===== src/rtl/tx_frame_sched.sv =====
// Transmit frame scheduler: buffers Hamming codewords and serialises
// preamble, sync word, a fixed number of codewords and an idle gap,
// one bit per CLK_PER_BIT clocks, toward the FSK modulator.
module tx_frame_sched #(
   parameter int         CLK_PER_BIT     = 4,
   parameter logic [7:0] PREAMBLE        = 8'b10101010,
   parameter logic [7:0] SYNC_WORD       = 8'hD3,
   parameter int         WORDS_PER_FRAME = 4,
   parameter int         GAP_BITS        = 16
) (
   input  logic        clk,
   input  logic        rst,
   input  logic        enable,
   input  logic [15:0] cw_data,
   input  logic        cw_valid,
   output logic        cw_ready,
   output logic        bit_out,
   output logic        bit_valid,
   output logic        bit_tick,
   output logic        frame_active,
   output logic        underrun,
   output logic [7:0]  frame_cnt
);

   localparam int            CW        = $clog2(CLK_PER_BIT);
   localparam logic [CW-1:0] CYC_LAST  = CW'(CLK_PER_BIT - 1);
   localparam logic [15:0]   GAP_LAST  = 16'(GAP_BITS - 1);
   localparam logic [7:0]    WORD_LAST = 8'(WORDS_PER_FRAME - 1);

   typedef enum logic [2:0] {S_IDLE, S_PRE, S_SYNC, S_DATA, S_GAP} state_t;

   state_t        state;
   logic [CW-1:0] cyc_cnt;    // clock within the current bit period
   logic [15:0]   bit_idx;    // bit within the current segment (or word in DATA)
   logic [7:0]    word_idx;   // codeword slot within the frame
   logic [15:0]   shift_q;    // remaining bits of the current pattern/word, MSB next

   logic          buf_full;
   logic [15:0]   buf_data;

   logic          xfer;
   logic          period_end;
   logic          load;
   logic [15:0]   load_word;

   // Holding register is the only backpressure; held off while in reset.
   assign cw_ready   = ~buf_full & ~rst;
   assign xfer       = cw_valid & cw_ready;
   assign period_end = (cyc_cnt == CYC_LAST);

   // A word is pulled into the shifter at the end of the last SYNC bit and at
   // the end of bit 15 of every word except the last one of the frame.
   assign load = period_end &&
                 (((state == S_SYNC) && (bit_idx == 16'd7)) ||
                  ((state == S_DATA) && (bit_idx == 16'd15) && (word_idx != WORD_LAST)));

   // An empty buffer at a word boundary is filled with zeros; timing never stretches.
   assign load_word = buf_full ? buf_data : 16'h0000;

   // One-entry codeword buffer; a transfer on a load cycle refills it with the new word.
   always_ff @(posedge clk or posedge rst) begin
      if (rst) begin
         buf_full <= 1'b0;
         buf_data <= 16'h0000;
      end else if (xfer) begin
         buf_full <= 1'b1;
         buf_data <= cw_data;
      end else if (load) begin
         buf_full <= 1'b0;
      end
   end

   // Frame FSM with registered serial outputs; each bit period ends on period_end.
   always_ff @(posedge clk or posedge rst) begin
      if (rst) begin
         state        <= S_IDLE;
         cyc_cnt      <= '0;
         bit_idx      <= 16'd0;
         word_idx     <= 8'd0;
         shift_q      <= 16'h0000;
         bit_out      <= 1'b0;
         bit_valid    <= 1'b0;
         bit_tick     <= 1'b0;
         frame_active <= 1'b0;
         underrun     <= 1'b0;
         frame_cnt    <= 8'd0;
      end else begin
         bit_tick <= 1'b0;
         underrun <= 1'b0;
         case (state)
            S_IDLE: begin
               cyc_cnt      <= '0;
               bit_idx      <= 16'd0;
               word_idx     <= 8'd0;
               bit_out      <= 1'b0;
               bit_valid    <= 1'b0;
               frame_active <= 1'b0;
               if (enable && buf_full) begin
                  state        <= S_PRE;
                  bit_out      <= PREAMBLE[7];
                  shift_q      <= {PREAMBLE[6:0], 9'd0};
                  bit_valid    <= 1'b1;
                  frame_active <= 1'b1;
                  bit_tick     <= 1'b1;
               end
            end
            default: begin
               if (!period_end) begin
                  cyc_cnt <= cyc_cnt + CW'(1);
               end else begin
                  cyc_cnt  <= '0;
                  bit_tick <= 1'b1;
                  case (state)
                     S_PRE: begin
                        if (bit_idx == 16'd7) begin
                           state   <= S_SYNC;
                           bit_idx <= 16'd0;
                           bit_out <= SYNC_WORD[7];
                           shift_q <= {SYNC_WORD[6:0], 9'd0};
                        end else begin
                           bit_idx <= bit_idx + 16'd1;
                           bit_out <= shift_q[15];
                           shift_q <= {shift_q[14:0], 1'b0};
                        end
                     end
                     S_SYNC: begin
                        if (bit_idx == 16'd7) begin
                           state    <= S_DATA;
                           bit_idx  <= 16'd0;
                           word_idx <= 8'd0;
                           bit_out  <= load_word[15];
                           shift_q  <= {load_word[14:0], 1'b0};
                           underrun <= ~buf_full;
                        end else begin
                           bit_idx <= bit_idx + 16'd1;
                           bit_out <= shift_q[15];
                           shift_q <= {shift_q[14:0], 1'b0};
                        end
                     end
                     S_DATA: begin
                        if (bit_idx == 16'd15) begin
                           bit_idx <= 16'd0;
                           if (word_idx == WORD_LAST) begin
                              state        <= S_GAP;
                              bit_out      <= 1'b0;
                              bit_valid    <= 1'b0;
                              frame_active <= 1'b0;
                           end else begin
                              word_idx <= word_idx + 8'd1;
                              bit_out  <= load_word[15];
                              shift_q  <= {load_word[14:0], 1'b0};
                              underrun <= ~buf_full;
                           end
                        end else begin
                           bit_idx <= bit_idx + 16'd1;
                           bit_out <= shift_q[15];
                           shift_q <= {shift_q[14:0], 1'b0};
                        end
                     end
                     S_GAP: begin
                        bit_out <= 1'b0;
                        if (bit_idx == GAP_LAST) begin
                           // Frame done; IDLE costs one cycle before a new frame.
                           state     <= S_IDLE;
                           bit_idx   <= 16'd0;
                           bit_tick  <= 1'b0;
                           frame_cnt <= frame_cnt + 8'd1;
                        end else begin
                           bit_idx <= bit_idx + 16'd1;
                        end
                     end
                     default: begin
                        state <= S_IDLE;
                     end
                  endcase
               end
            end
         endcase
      end
   end

endmodule


===== config.mk =====
export PLATFORM = ihp-sg13g2
export DESIGN_NAME = tx_frame_sched
export DESIGN_NICKNAME = d
export VERILOG_FILES = /design/src/rtl/tx_frame_sched.sv
export SDC_FILE = /design/constraint.sdc
export NUM_CORES = 1
export LEC_CHECK = 0
export ABC_AREA = 0
export BUFFER_PORTS_ARGS = -buffer_cell sg13g2_buf_4
export CORE_MARGIN = 22
export CORE_UTILIZATION = 41
export CTS_BUF_LIST = sg13g2_buf_8
export DETAILED_ROUTE_END_ITERATION = 8
export GPL_TIMING_DRIVEN = 0
export SLEW_MARGIN = 30
export SYNTH_ARGS = -nofsm -noshare
export SYNTH_HDL_FRONTEND = slang
export SYNTH_SLANG_ARGS = --single-unit

===== constraint.sdc =====
create_clock -name clk -period 2.15 [get_ports clk]
set_input_delay 0.1075 -clock clk [delete_from_list [all_inputs] [get_ports clk]]
set_output_delay 0.1075 -clock clk [all_outputs]
set_load 0.1 [all_outputs]

==> results by group, run 1 <==
Pwr
  – Maximum VDD drop: around 0.0042 V
  – Net Sw Power: ~1.1 mW
  – Clock power share: 0.221
  – Sw Ratio: 0.247
  – Reg power frac: 0.564
  – Combinational power share: 0.215
  – Pwr per Cell Area: around 550 nW/um2
  – Pleak: between 500 and 600 nW
  – Internal: between 3 and 4 mW

Clocking
  – Clock slew at reported path FFs: roughly 0.030 ns
  – Skew-Pair Late Insertion Delay: roughly 0.22 ns
  – Num CTS Buffers: 17
  – # clock sinks: 73
  – Number of setup buffers added after CTS: 0
  – H-tree depth: 4
  – Max Root-Sink Buffers: 2
  – TritonCTS clock tree: built
  – CTS root buf: buf_8
  – Post-CTS Hold Buffers: 0
  – CTS resizes: 0

Route
  – Vias/cell: 6.43
  – Routed Antenna Nets: 0
  – Via Count: 3001
  – Routed WL: about 12000 um
  – Post-DR wirelength/cell: roughly 26 um
  – DRC: 0
  – Pre-antenna DRT Iters: 4
  – 1st-iter DRT viols: 104

Worst setup path
  – Worst R2R Setup Slack: 0.15 ns
  – Reg-to-reg startpoint: bit_idx[8]$_DFFE_PP0P_
  – Req. time, crit path: 2.23 ns
  – WS Path Type: reg2reg
  – Maximum net fanout on the critical path: 8
  – Worst Setup Start Kind: flop
  – Reg2reg end: bit_out$_DFFE_PP0P_
  – Crit end category: flop
  – Reg2reg path depth: 10
  – Worst EP arrival: 2.08 ns

Cells and area
  – Fraction of layout instances using a drive strength above 1: 0.135
  – Fin cells: about 470
  – Area grow syn2layout: 16.6%
  – Final #Nets: 482
  – Final Cell Area: a little under 8000 um2
  – ANT cells: 0

STA
  – Fmax: 500 MHz
  – Headroom to the max-slew limit: 0.828
  – Fin. max-slew vios: 0
  – RSZ-0062 raised after global routing: no
  – Max-fanout violation count: 1
  – Final hold violation count: 0
  – Clock Skews: a little over 0.004 ns
  – Final worst slack: ~0.15 ns
  – Final Setup Violations: 0
  – Tcrit/Tclk final: 0.930
  – Final hold slack: about 0.074 ns
  – Total negative setup slack: 0 ns
  – Worst-Margin Slew: roughly 0.43 ns
  – Fin crit period: between 2 and 2.5 ns

Floorplan
  – I/O Pins: 34
  – Die area: between 20000 and 30000 um2
  – Core area: approximately 16000 um2
  – DIE HEIGHT: between 150 and 200 um
  – Core Rows: 33
  – TAP cells: 0
  – Width of the die: about 170 um
  – Initial cell density of the core: 0.422

Synth
  – Warnings, synthesis: 1
  – Syn Area/Cell: ~18 um2
  – Gate Count Post-Synth: between 300 and 400
  – Netlist cell types: 29
  – Syn Nets: 403
  – Sequential share of the synthesized area: 0.533
  – Synth Cell Area: between 6000 and 7000 um2
  – Synth Register Bits: 73

Placement
  – Routability cong.: slightly above 0.5
  – DP HPWL: around 9000 um
  – # port buffers: 33
  – Placed insts: between 400 and 500
  – Pre-CTS setup slack: 0.218 ns
  – Area after DPL: ~7400 um2

Run
  – Total of max-cap violations: 0

Global route
  – Vias in the first global route: about 3100
  – First-pass GRT wire length: slightly below 20000 um
  – Antenna violations before repair: 0
  – Grt total ovfl: 0
  – Pin count of the biggest net entering global routing: 17
  – Total GRT Usage: 0.0585

Run status
  – Status: finished with violations
  – Failing checks: fanout limit

Worst hold path
  – Hold WC Path Type: in2reg
  – Min-Delay Path Depth: 2
  – Hold path endpoint: buf_data[1]$_DFFE_PP0P_
  – Hold Path Origin: cw_data[1]
final cells by class:
class	instances	area, um2
clock inverters	7	38.1
flip-flops and latches	73	3580
fillers	921	8100
plain buffers	21	178
repair buffers	60	675
inverters	13	70.8
clock buffers	17	401
multi-input cells	276	2890
per-stage QoR:
| step | util | power, mW |
|---|---|---|
| after floorplan | - | 3.08 |
| after global routing | 0.492 | 4.48 |
| after detailed placement | 0.464 | 3.36 |
| final | 0.492 | 4.29 |
| after CTS | 0.492 | 4.32 |
| after global placement | 0.452 | 3.31 |
Yosys cell counts:
cell type,n,area share
nand2b_1,6,0.0081
and4_1,7,0.015
buf_2,6,0.0081
nand4_1,16,0.026
xnor2_1,11,0.024
nor3_1,9,0.012
a22oi_1,12,0.019
o21ai_1,26,0.035
or3_1,1,0.0019
dfrbpq_1,73,0.53
and3_1,4,0.0076
and2_1,12,0.016
nor3_2,2,0.0049
mux2_1,19,0.051
buf_4,2,0.0043
nor2b_1,2,0.0027
nand2_1,42,0.045
nand3b_1,2,0.0038
a221oi_1,4,0.0086
a21oi_1,14,0.019
nor4_1,3,0.0049
nor2_1,33,0.036
nand3_1,22,0.030
or2_1,5,0.0068
a21o_1,10,0.019
inv_1,13,0.011
xor2_1,11,0.024
nor4_2,3,0.0097
buf_1,13,0.014
critical path: stages (launching register included):
cell and delay, ns:
dfrbpq_1 0.22, nor4_2 0.28, and3_1 0.18, buf_4 0.09, buf_1 0.14, nand3_1 0.24
o21ai_1 0.15, buf_2 0.12, buf_1 0.17, nand3_1 0.12, a221oi_1 0.14
cell families after synthesis:
kind of cell / share of synthesized area
AND/OR/NAND/NOR: 0.230
flip-flops: 0.533
AO/OA/AOI/OAI: 0.101
buffers and inverters: 0.0370
XOR/XNOR: 0.0476
multiplexers: 0.0513
flip-flops by register name, indices dropped and copies added, names as in the netlist, 2 cells and up:
register   flops
shift_q       15
buf_data      16
bit_idx       16
cyc_cnt        2
state          3
frame_cnt      8
word_idx       8
power groups by stage:
stage | combinational [mW] | sequential (mW) | clock (mW)
4_1_cts | 0.922 | 2.43 | 0.970
2_1_floorplan | 0.588 | 2.49 | 0
3_5_place_dp | 0.918 | 2.44 | 0
5_1_grt | 1.01 | 2.45 | 1.03
6_report | 0.923 | 2.42 | 0.950
3_3_place_gp | 0.868 | 2.45 | 0
per-layer routing:
metal | part of all wire | wire [um] | up-vias | track usage
Metal5 | 0.00058 | 7 | - | 0
Metal4 | 0.020 | 236 | 2 | 0
Metal3 | 0.47 | 5660 | 38 | 0.0969
Metal2 | 0.51 | 6150 | 1390 | 0.142
Metal1 | - | - | 1571 | -
placed cells by master, fill, tap and decap left out, types with 7 or more instances in the layout:
cell type / Yosys / layout
dfrbpq_1: 73 / 73
a21oi_1: 14 / 14
mux2_1: 19 / 19
xor2_1: 11 / 11
a22oi_1: 12 / 12
nor3_1: 9 / 9
buf_1: 13 / 40
o21ai_1: 26 / 26
buf_8: 0 / 17
nand2_1: 42 / 42
nand3_1: 22 / 22
and4_1: 7 / 7
buf_4: 2 / 35
xnor2_1: 11 / 11
a21o_1: 10 / 10
inv_1: 13 / 20
and2_1: 12 / 12
nor2_1: 33 / 33
nand4_1: 16 / 16
how the worst max path moves through the flow:
stage          slack, ns  depth (start not counted)                    from                  endpoint
6_report            0.15                         10  bit_idx[8]$_DFFE_PP0P_       bit_out$_DFFE_PP0P_
5_1_grt            0.008                         10  bit_idx[8]$_DFFE_PP0P_       bit_out$_DFFE_PP0P_
4_1_cts             0.18                         10  bit_idx[8]$_DFFE_PP0P_       bit_out$_DFFE_PP0P_
3_5_place_dp        0.22                         11  bit_idx[8]$_DFFE_PP0P_   shift_q[11]$_DFFE_PP0P_
3_3_place_gp        0.03                          2                     rst  frame_cnt[4]$_DFFE_PP0P_
2_1_floorplan       0.41                          6    buf_full$_DFFE_PP0P_  buf_data[12]$_DFFE_PP0P_
Power figures use the tool's default switching activity.
==> run 2, diff against run 1 <==
- CORE_ASPECT_RATIO: unset -> 1.5
- clock period: 2.15 -> 2.5 ns (I/O delays scaled with it)
==> results by group, run 2 (synthesis results as in run 1) <==
Run status
  – Status: finished with violations
  – Failing checks: fanout limit

Clocking
  – CTS resizes: 0 (unchanged)
  – Clock slew at reported path FFs: 0.03 ns (about the same)
  – Post-CTS Hold Buffers: 0 (unchanged)
  – Skew-Pair Late Insertion Delay: 0.23 ns (about the same)
  – # clock sinks: 73 (unchanged)
  – Num CTS Buffers: 17 (unchanged)
  – CTS root buf: buf_8
  – Max Root-Sink Buffers: 2 (unchanged)
  – TritonCTS clock tree: built
  – H-tree depth: 4 (unchanged)
  – Number of setup buffers added after CTS: 0 (unchanged)

Worst setup path
  – CP startpoint: bit_idx[13]$_DFFE_PP0P_
  – Reg2reg end: shift_q[1]$_DFFE_PP0P_
  – Reg-to-reg startpoint: bit_idx[13]$_DFFE_PP0P_
  – Reg2reg path depth: 11 (+1)
  – Maximum net fanout on the critical path: 8 (unchanged)
  – Worst EP arrival: 2.11 ns (+0.03 ns)
  – CP Cell Sequence: nor4_2 > and3_1 > buf_4 > buf_1 > nand3_1 > o21ai_1 > buf_2 > buf_2 > buf_1 > nand2_1 > o21ai_1
  – Req. time, crit path: 2.60 ns (+0.37 ns)
  – Worst R2R Setup Slack: 0.49 ns (+0.34 ns)
  – CP max stage delay: 0.29 ns (about the same)
  – WP buf/inv: 5 (+1)
  – Crit end category: flop
  – Levels on crit path: 11 (+1)
  – Worst Setup Start Kind: flop
  – WS Path Type: reg2reg
  – Delay-heaviest family, CP: simple AND/OR/NAND/NOR gates
  – Worst Setup EP: shift_q[1]$_DFFE_PP0P_
  – Critical path's slowest cell: nor4_2

Run
  – Total of max-cap violations: 0 (unchanged)

Cells and area
  – Fraction of layout instances using a drive strength above 1: 0.135 (unchanged)
  – Final #Nets: 482 (unchanged)
  – Core Util, Final: 0.485 (-0.00657)
  – Area grow syn2layout: 16.6% (unchanged)
  – ANT cells: 0 (unchanged)
  – Final Cell Area: 7830 um2 (unchanged)
  – Commonest non-fill, non-tap cell in the layout: dfrbpq_1
  – Biggest regs: bit_idx x16, buf_data x16, shift_q x15
  – Most frequent cells in the layout: 73 x dfrbpq_1, 42 x nand2_1, 40 x buf_1
  – Fin cells: 467 (unchanged)
  – Fillers: 941 (+2.2%)

Global route
  – Pin count of the biggest net entering global routing: 17 (unchanged)
  – Most used routing layer: Metal2
  – Grt total ovfl: 0 (unchanged)
  – Metal4 Track Usage GR: 0.00236 (+0.00236)
  – Vias in the first global route: 3052 (-2.7%)
  – Metal2 usage: 0.168 (+0.0255)
  – Total GRT Usage: 0.0609 (+0.00246)
  – Antenna violations before repair: 0 (unchanged)
  – First-pass GRT wire length: 19800 um (+2.8%)
  – Metal3 global-route usage: 0.0845 (-0.0124)

STA
  – Max-fanout violation count: 1 (unchanged)
  – Tcrit/Tclk final: 0.804 (-0.126)
  – Final hold slack: 0.0852 ns (+0.0108 ns)
  – Clock Skews: 0.00399 ns (-0.000119 ns)
  – Fin crit period: 2.01 ns (+0.0106 ns)
  – Final Setup Violations: 0 (unchanged)
  – Fin. max-slew vios: 0 (unchanged)
  – Fmax: 497 MHz (-0.53%)
  – Total negative setup slack: 0 ns (unchanged)
  – RSZ-0062 raised after global routing: no
  – Final worst slack: 0.489 ns (+0.339 ns)
  – Headroom to the max-slew limit: 0.830 (+0.00252)
  – Final hold violation count: 0 (unchanged)
  – Worst-Margin Slew: 0.425 ns (-0.00633 ns)

Pwr
  – Pleak: 562 nW (+2.2%)
  – Maximum VDD drop: 0.00329 V (-21%)
  – Pwr per Cell Area: 474 nW/um2 (-14%)
  – Tot Pwr: 3.71 mW (-14%)

Floorplan
  – Core area: 16100 um2 (+1.4%)
  – Width of the die: 148 um (-14%)
  – Initial cell density of the core: 0.416 (-0.00564)
  – DIE HEIGHT: 201 um (+17%)
  – Core Rows: 41 (+24%)
  – Die area: 29800 um2 (+0.79%)
  – TAP cells: 0 (unchanged)
  – I/O Pins: 34 (unchanged)

Placement
  – Routability cong.: 0.507 (-0.18%)
  – Placed insts: 443 (unchanged)
  – Pre-CTS setup slack: 0.530 ns (+0.312 ns)
  – # port buffers: 33 (unchanged)
  – Area after DPL: 7390 um2 (unchanged)
  – DP HPWL: 9640 um (+4.4%)

Route
  – Vias/cell: 6.53 (+1.6%)
  – Routed WL: 12500 um (+3.8%)
  – Via Count: 3050 (+1.6%)
  – Pre-antenna DRT Iters: 4 (unchanged)
  – Routed Antenna Nets: 0 (unchanged)
  – 1st-iter DRT viols: 173 (+66%)
  – DRC: 0 (unchanged)
  – Post-DR wirelength/cell: 26.8 um (+3.8%)

Worst hold path
  – Hold WC Path Type: in2reg
run 2: cell counts in the layout (fill, tap and decap cells not counted):
No cell type changed its count.
run 2: area by class of cell:
| type | instances | area [um2] | area share |
|---|---|---|---|
| Timing Repair Buffer | 60 | 675 | 0.0862 |
| Multi-Input combinational cell | 276 | 2890 | 0.369 |
| Inverter | 13 | 70.8 | 0.00904 |
| Buffer | 21 | 178 | 0.0227 |
| Clock buffer | 17 | 401 | 0.0512 |
| Sequential cell | 73 | 3580 | 0.457 |
| Clock inverter | 7 | 38.1 | 0.00487 |
run 2: report_power, final:
group          switching (mW)  internal, mW
sequential              0.120          1.96
combinational           0.489         0.314
clock                   0.319         0.502
total                   0.927          2.78
run 2: worst min-delay path by stage:
stage                             startpoint                  endpoint  slack (ns)  cells after the start
floorplan                        cw_data[15]  buf_data[15]$_DFFE_PP0P_        0.26                      1
global placement    frame_cnt[7]$_DFFE_PP0P_  frame_cnt[7]$_DFFE_PP0P_        0.27                      1
detailed placement  frame_cnt[7]$_DFFE_PP0P_  frame_cnt[7]$_DFFE_PP0P_        0.28                      1
CTS                               cw_data[6]   buf_data[6]$_DFFE_PP0P_        0.07                      2
global route                      cw_data[7]   buf_data[7]$_DFFE_PP0P_        0.07                      2
finish                           cw_data[13]  buf_data[13]$_DFFE_PP0P_        0.09                      2
run 2: metal layers:
| metal | share of wire | up-vias | wire, um |
|---|---|---|---|
| Metal5 | 0.0014 | - | 18 |
| Metal4 | 0.044 | 2 | 550 |
| Metal3 | 0.40 | 101 | 4980 |
| Metal2 | 0.56 | 1379 | 6970 |
| Metal1 | - | 1568 | - |
==> run 3, diff against run 2 <==
- clock period: 2.5 -> 1.78 ns (I/O delays scaled with it)
==> results by group, run 3 (synthesis results as in run 1) <==
STA
  – Clock Skews: 0.00454 ns (+0.000554 ns)
  – Tcrit/Tclk final: 0.946 (+0.141)
  – Headroom to the max-slew limit: 0.838 (+0.00739)
  – Worst-Margin Slew: 0.407 ns (-0.0185 ns)
  – Final Setup Violations: 0 (unchanged)
  – Fin crit period: 1.68 ns (-0.328 ns)
  – Max-fanout violation count: 1 (unchanged)
  – RSZ-0062 raised after global routing: no
  – Final hold violation count: 0 (unchanged)
  – Fmax: 594 MHz (+19%)
  – Final worst slack: 0.0967 ns (-0.392 ns)
  – Fin. max-slew vios: 0 (unchanged)

Pwr
  – Pwr per Cell Area: 660 nW/um2 (+39%)
  – Pleak: 556 nW (-1.0%)
  – Maximum VDD drop: 0.00561 V (+71%)
  – Tot Pwr: 5.26 mW (+42%)

Clocking
  – Num CTS Buffers: 17 (unchanged)
  – CTS root buf: buf_8
  – Clock slew at reported path FFs: 0.03 ns (about the same)
  – TritonCTS clock tree: built
  – Skew-Pair Late Insertion Delay: 0.23 ns (about the same)
  – Max Root-Sink Buffers: 2 (unchanged)
  – H-tree depth: 4 (unchanged)
  – Post-CTS Hold Buffers: 0 (unchanged)
  – # clock sinks: 73 (unchanged)

Worst setup path
  – Req. time, crit path: 1.87 ns (-0.73 ns)
  – Crit end category: flop
  – WS Path Type: reg2reg
  – Maximum net fanout on the critical path: 8 (unchanged)
  – Worst EP arrival: 1.78 ns (-0.33 ns)
  – Worst Setup Start Kind: flop

Cells and area
  – Final Cell Area: 7960 um2 (+1.6%)
  – Final #Nets: 495 (+2.7%)
  – ANT cells: 0 (unchanged)
  – Fillers: 932 (-0.96%)
  – Biggest regs: bit_idx x16, buf_data x16, shift_q x15
  – Core Util, Final: 0.493 (+0.00798)
  – Area grow syn2layout: 18.5%
  – Commonest non-fill, non-tap cell in the layout: dfrbpq_1
  – Most frequent cells in the layout: 72 x dfrbpq_1, 46 x buf_1, 42 x nand2_1
  – Fraction of layout instances using a drive strength above 1: 0.150 (+0.0151)

Floorplan
  – Die area: 29800 um2 (unchanged)
  – TAP cells: 0 (unchanged)
  – DIE HEIGHT: 201 um (unchanged)
  – Core Rows: 41 (unchanged)
  – I/O Pins: 34 (unchanged)
  – Initial cell density of the core: 0.416 (unchanged)
  – Core area: 16100 um2 (unchanged)
  – Width of the die: 148 um (unchanged)

Route
  – Routed WL: 12800 um (+2.6%)
  – Via Count: 3118 (+2.2%)
  – Post-DR wirelength/cell: 26.7 um (-0.22%)
  – 1st-iter DRT viols: 189 (+9.2%)
  – DRC: 0 (unchanged)
  – Routed Antenna Nets: 0 (unchanged)
  – Pre-antenna DRT Iters: 4 (unchanged)
  – Vias/cell: 6.50 (-0.54%)

Global route
  – First-pass GRT wire length: 20000 um (+1.1%)
  – Pin count of the biggest net entering global routing: 17 (unchanged)
  – Grt total ovfl: 0 (unchanged)
  – Antenna violations before repair: 0 (unchanged)
  – Vias in the first global route: 3098 (+1.5%)
  – Total GRT Usage: 0.0615 (+0.000613)

Placement
  – # port buffers: 33 (unchanged)
  – Pre-CTS setup slack: -0.190 ns (-0.720 ns)
  – DP HPWL: 9640 um (unchanged)
  – Routability cong.: 0.507 (unchanged)
  – Area after DPL: 7390 um2 (unchanged)

Run status
  – Status: finished with violations
  – Failing checks: fanout limit

Run
  – Total of max-cap violations: 0 (unchanged)

Worst hold path
  – Hold WC Path Type: in2reg
[run 3: changes by cell type in the layout (fill, tap and decap cells not counted), sizes merged]
cell,delta
buf,+13
[run 3: area by class of cell]
cell class	count	area, um2	area share
Clock inverter	7	38.1	0.00479
Sequential cell	73	3580	0.450
Timing Repair Buffer	73	798	0.100
Multi-Input combinational cell	276	2890	0.364
Buffer	21	178	0.0223
Inverter	13	70.8	0.00889
Clock buffer	17	401	0.0504
[run 3: where the power goes]
part	internal, mW	total [mW]	switching, mW
clock network	0.706	1.16	0.454
registers	2.76	2.93	0.171
logic	0.472	1.17	0.695
[run 3: through the flow]
stage	hold WS, ns	instances	setup TNS [ns]
floorplan	0.220	383	0
global placement	0.274	416	-22.27
detailed placement	0.279	443	-2.10
CTS	0.0334	475	0
global route	0.0291	480	0
finish	0.0492	480	0
[run 3: worst max-delay path: stages, from the launching register on]
cell and delay, ns:
dfrbpq_1 0.21, nor4_2 0.20, and3_1 0.16, buf_4 0.09, buf_4 0.10, nand3_1 0.10
buf_1 0.11, o21ai_1 0.13, buf_2 0.12, buf_2 0.09, buf_4 0.11, nand2_1 0.06
o21ai_1 0.05
[run 3: timing repair]
item	CTS	global route
hold endpoints to repair	0	0
endpoints found under the setup margin	18	22
resized for setup	3	7
setup buffers	8	5
pin swaps	5	6
[run 3: worst paths after layout]
kind	startpoint	endpoint	slack, ns	cells after the start
min in group asynchronous	rst	frame_cnt[5]$_DFFE_PP0P_	0.28	3
min	cw_data[13]	buf_data[13]$_DFFE_PP0P_	0.05	2
min reg2reg	buf_data[10]$_DFFE_PP0P_	shift_q[11]$_DFFE_PP0P_	0.29	2
max	bit_idx[9]$_DFFE_PP0P_	shift_q[9]$_DFFE_PP0P_	0.1	12
max in group asynchronous	rst	bit_idx[11]$_DFFE_PP0P_	0.88	5
max reg2reg	bit_idx[9]$_DFFE_PP0P_	shift_q[9]$_DFFE_PP0P_	0.1	12
[run 3: per-layer routing]
metal | wire (um) | vias up | GRT usage
Metal1 | - | 1599 | -
Metal2 | 6940 | 1422 | 0.170
Metal3 | 5130 | 97 | 0.0851
Metal4 | 769 | 0 | 0.00236
Metal5 | 0 | - | 0
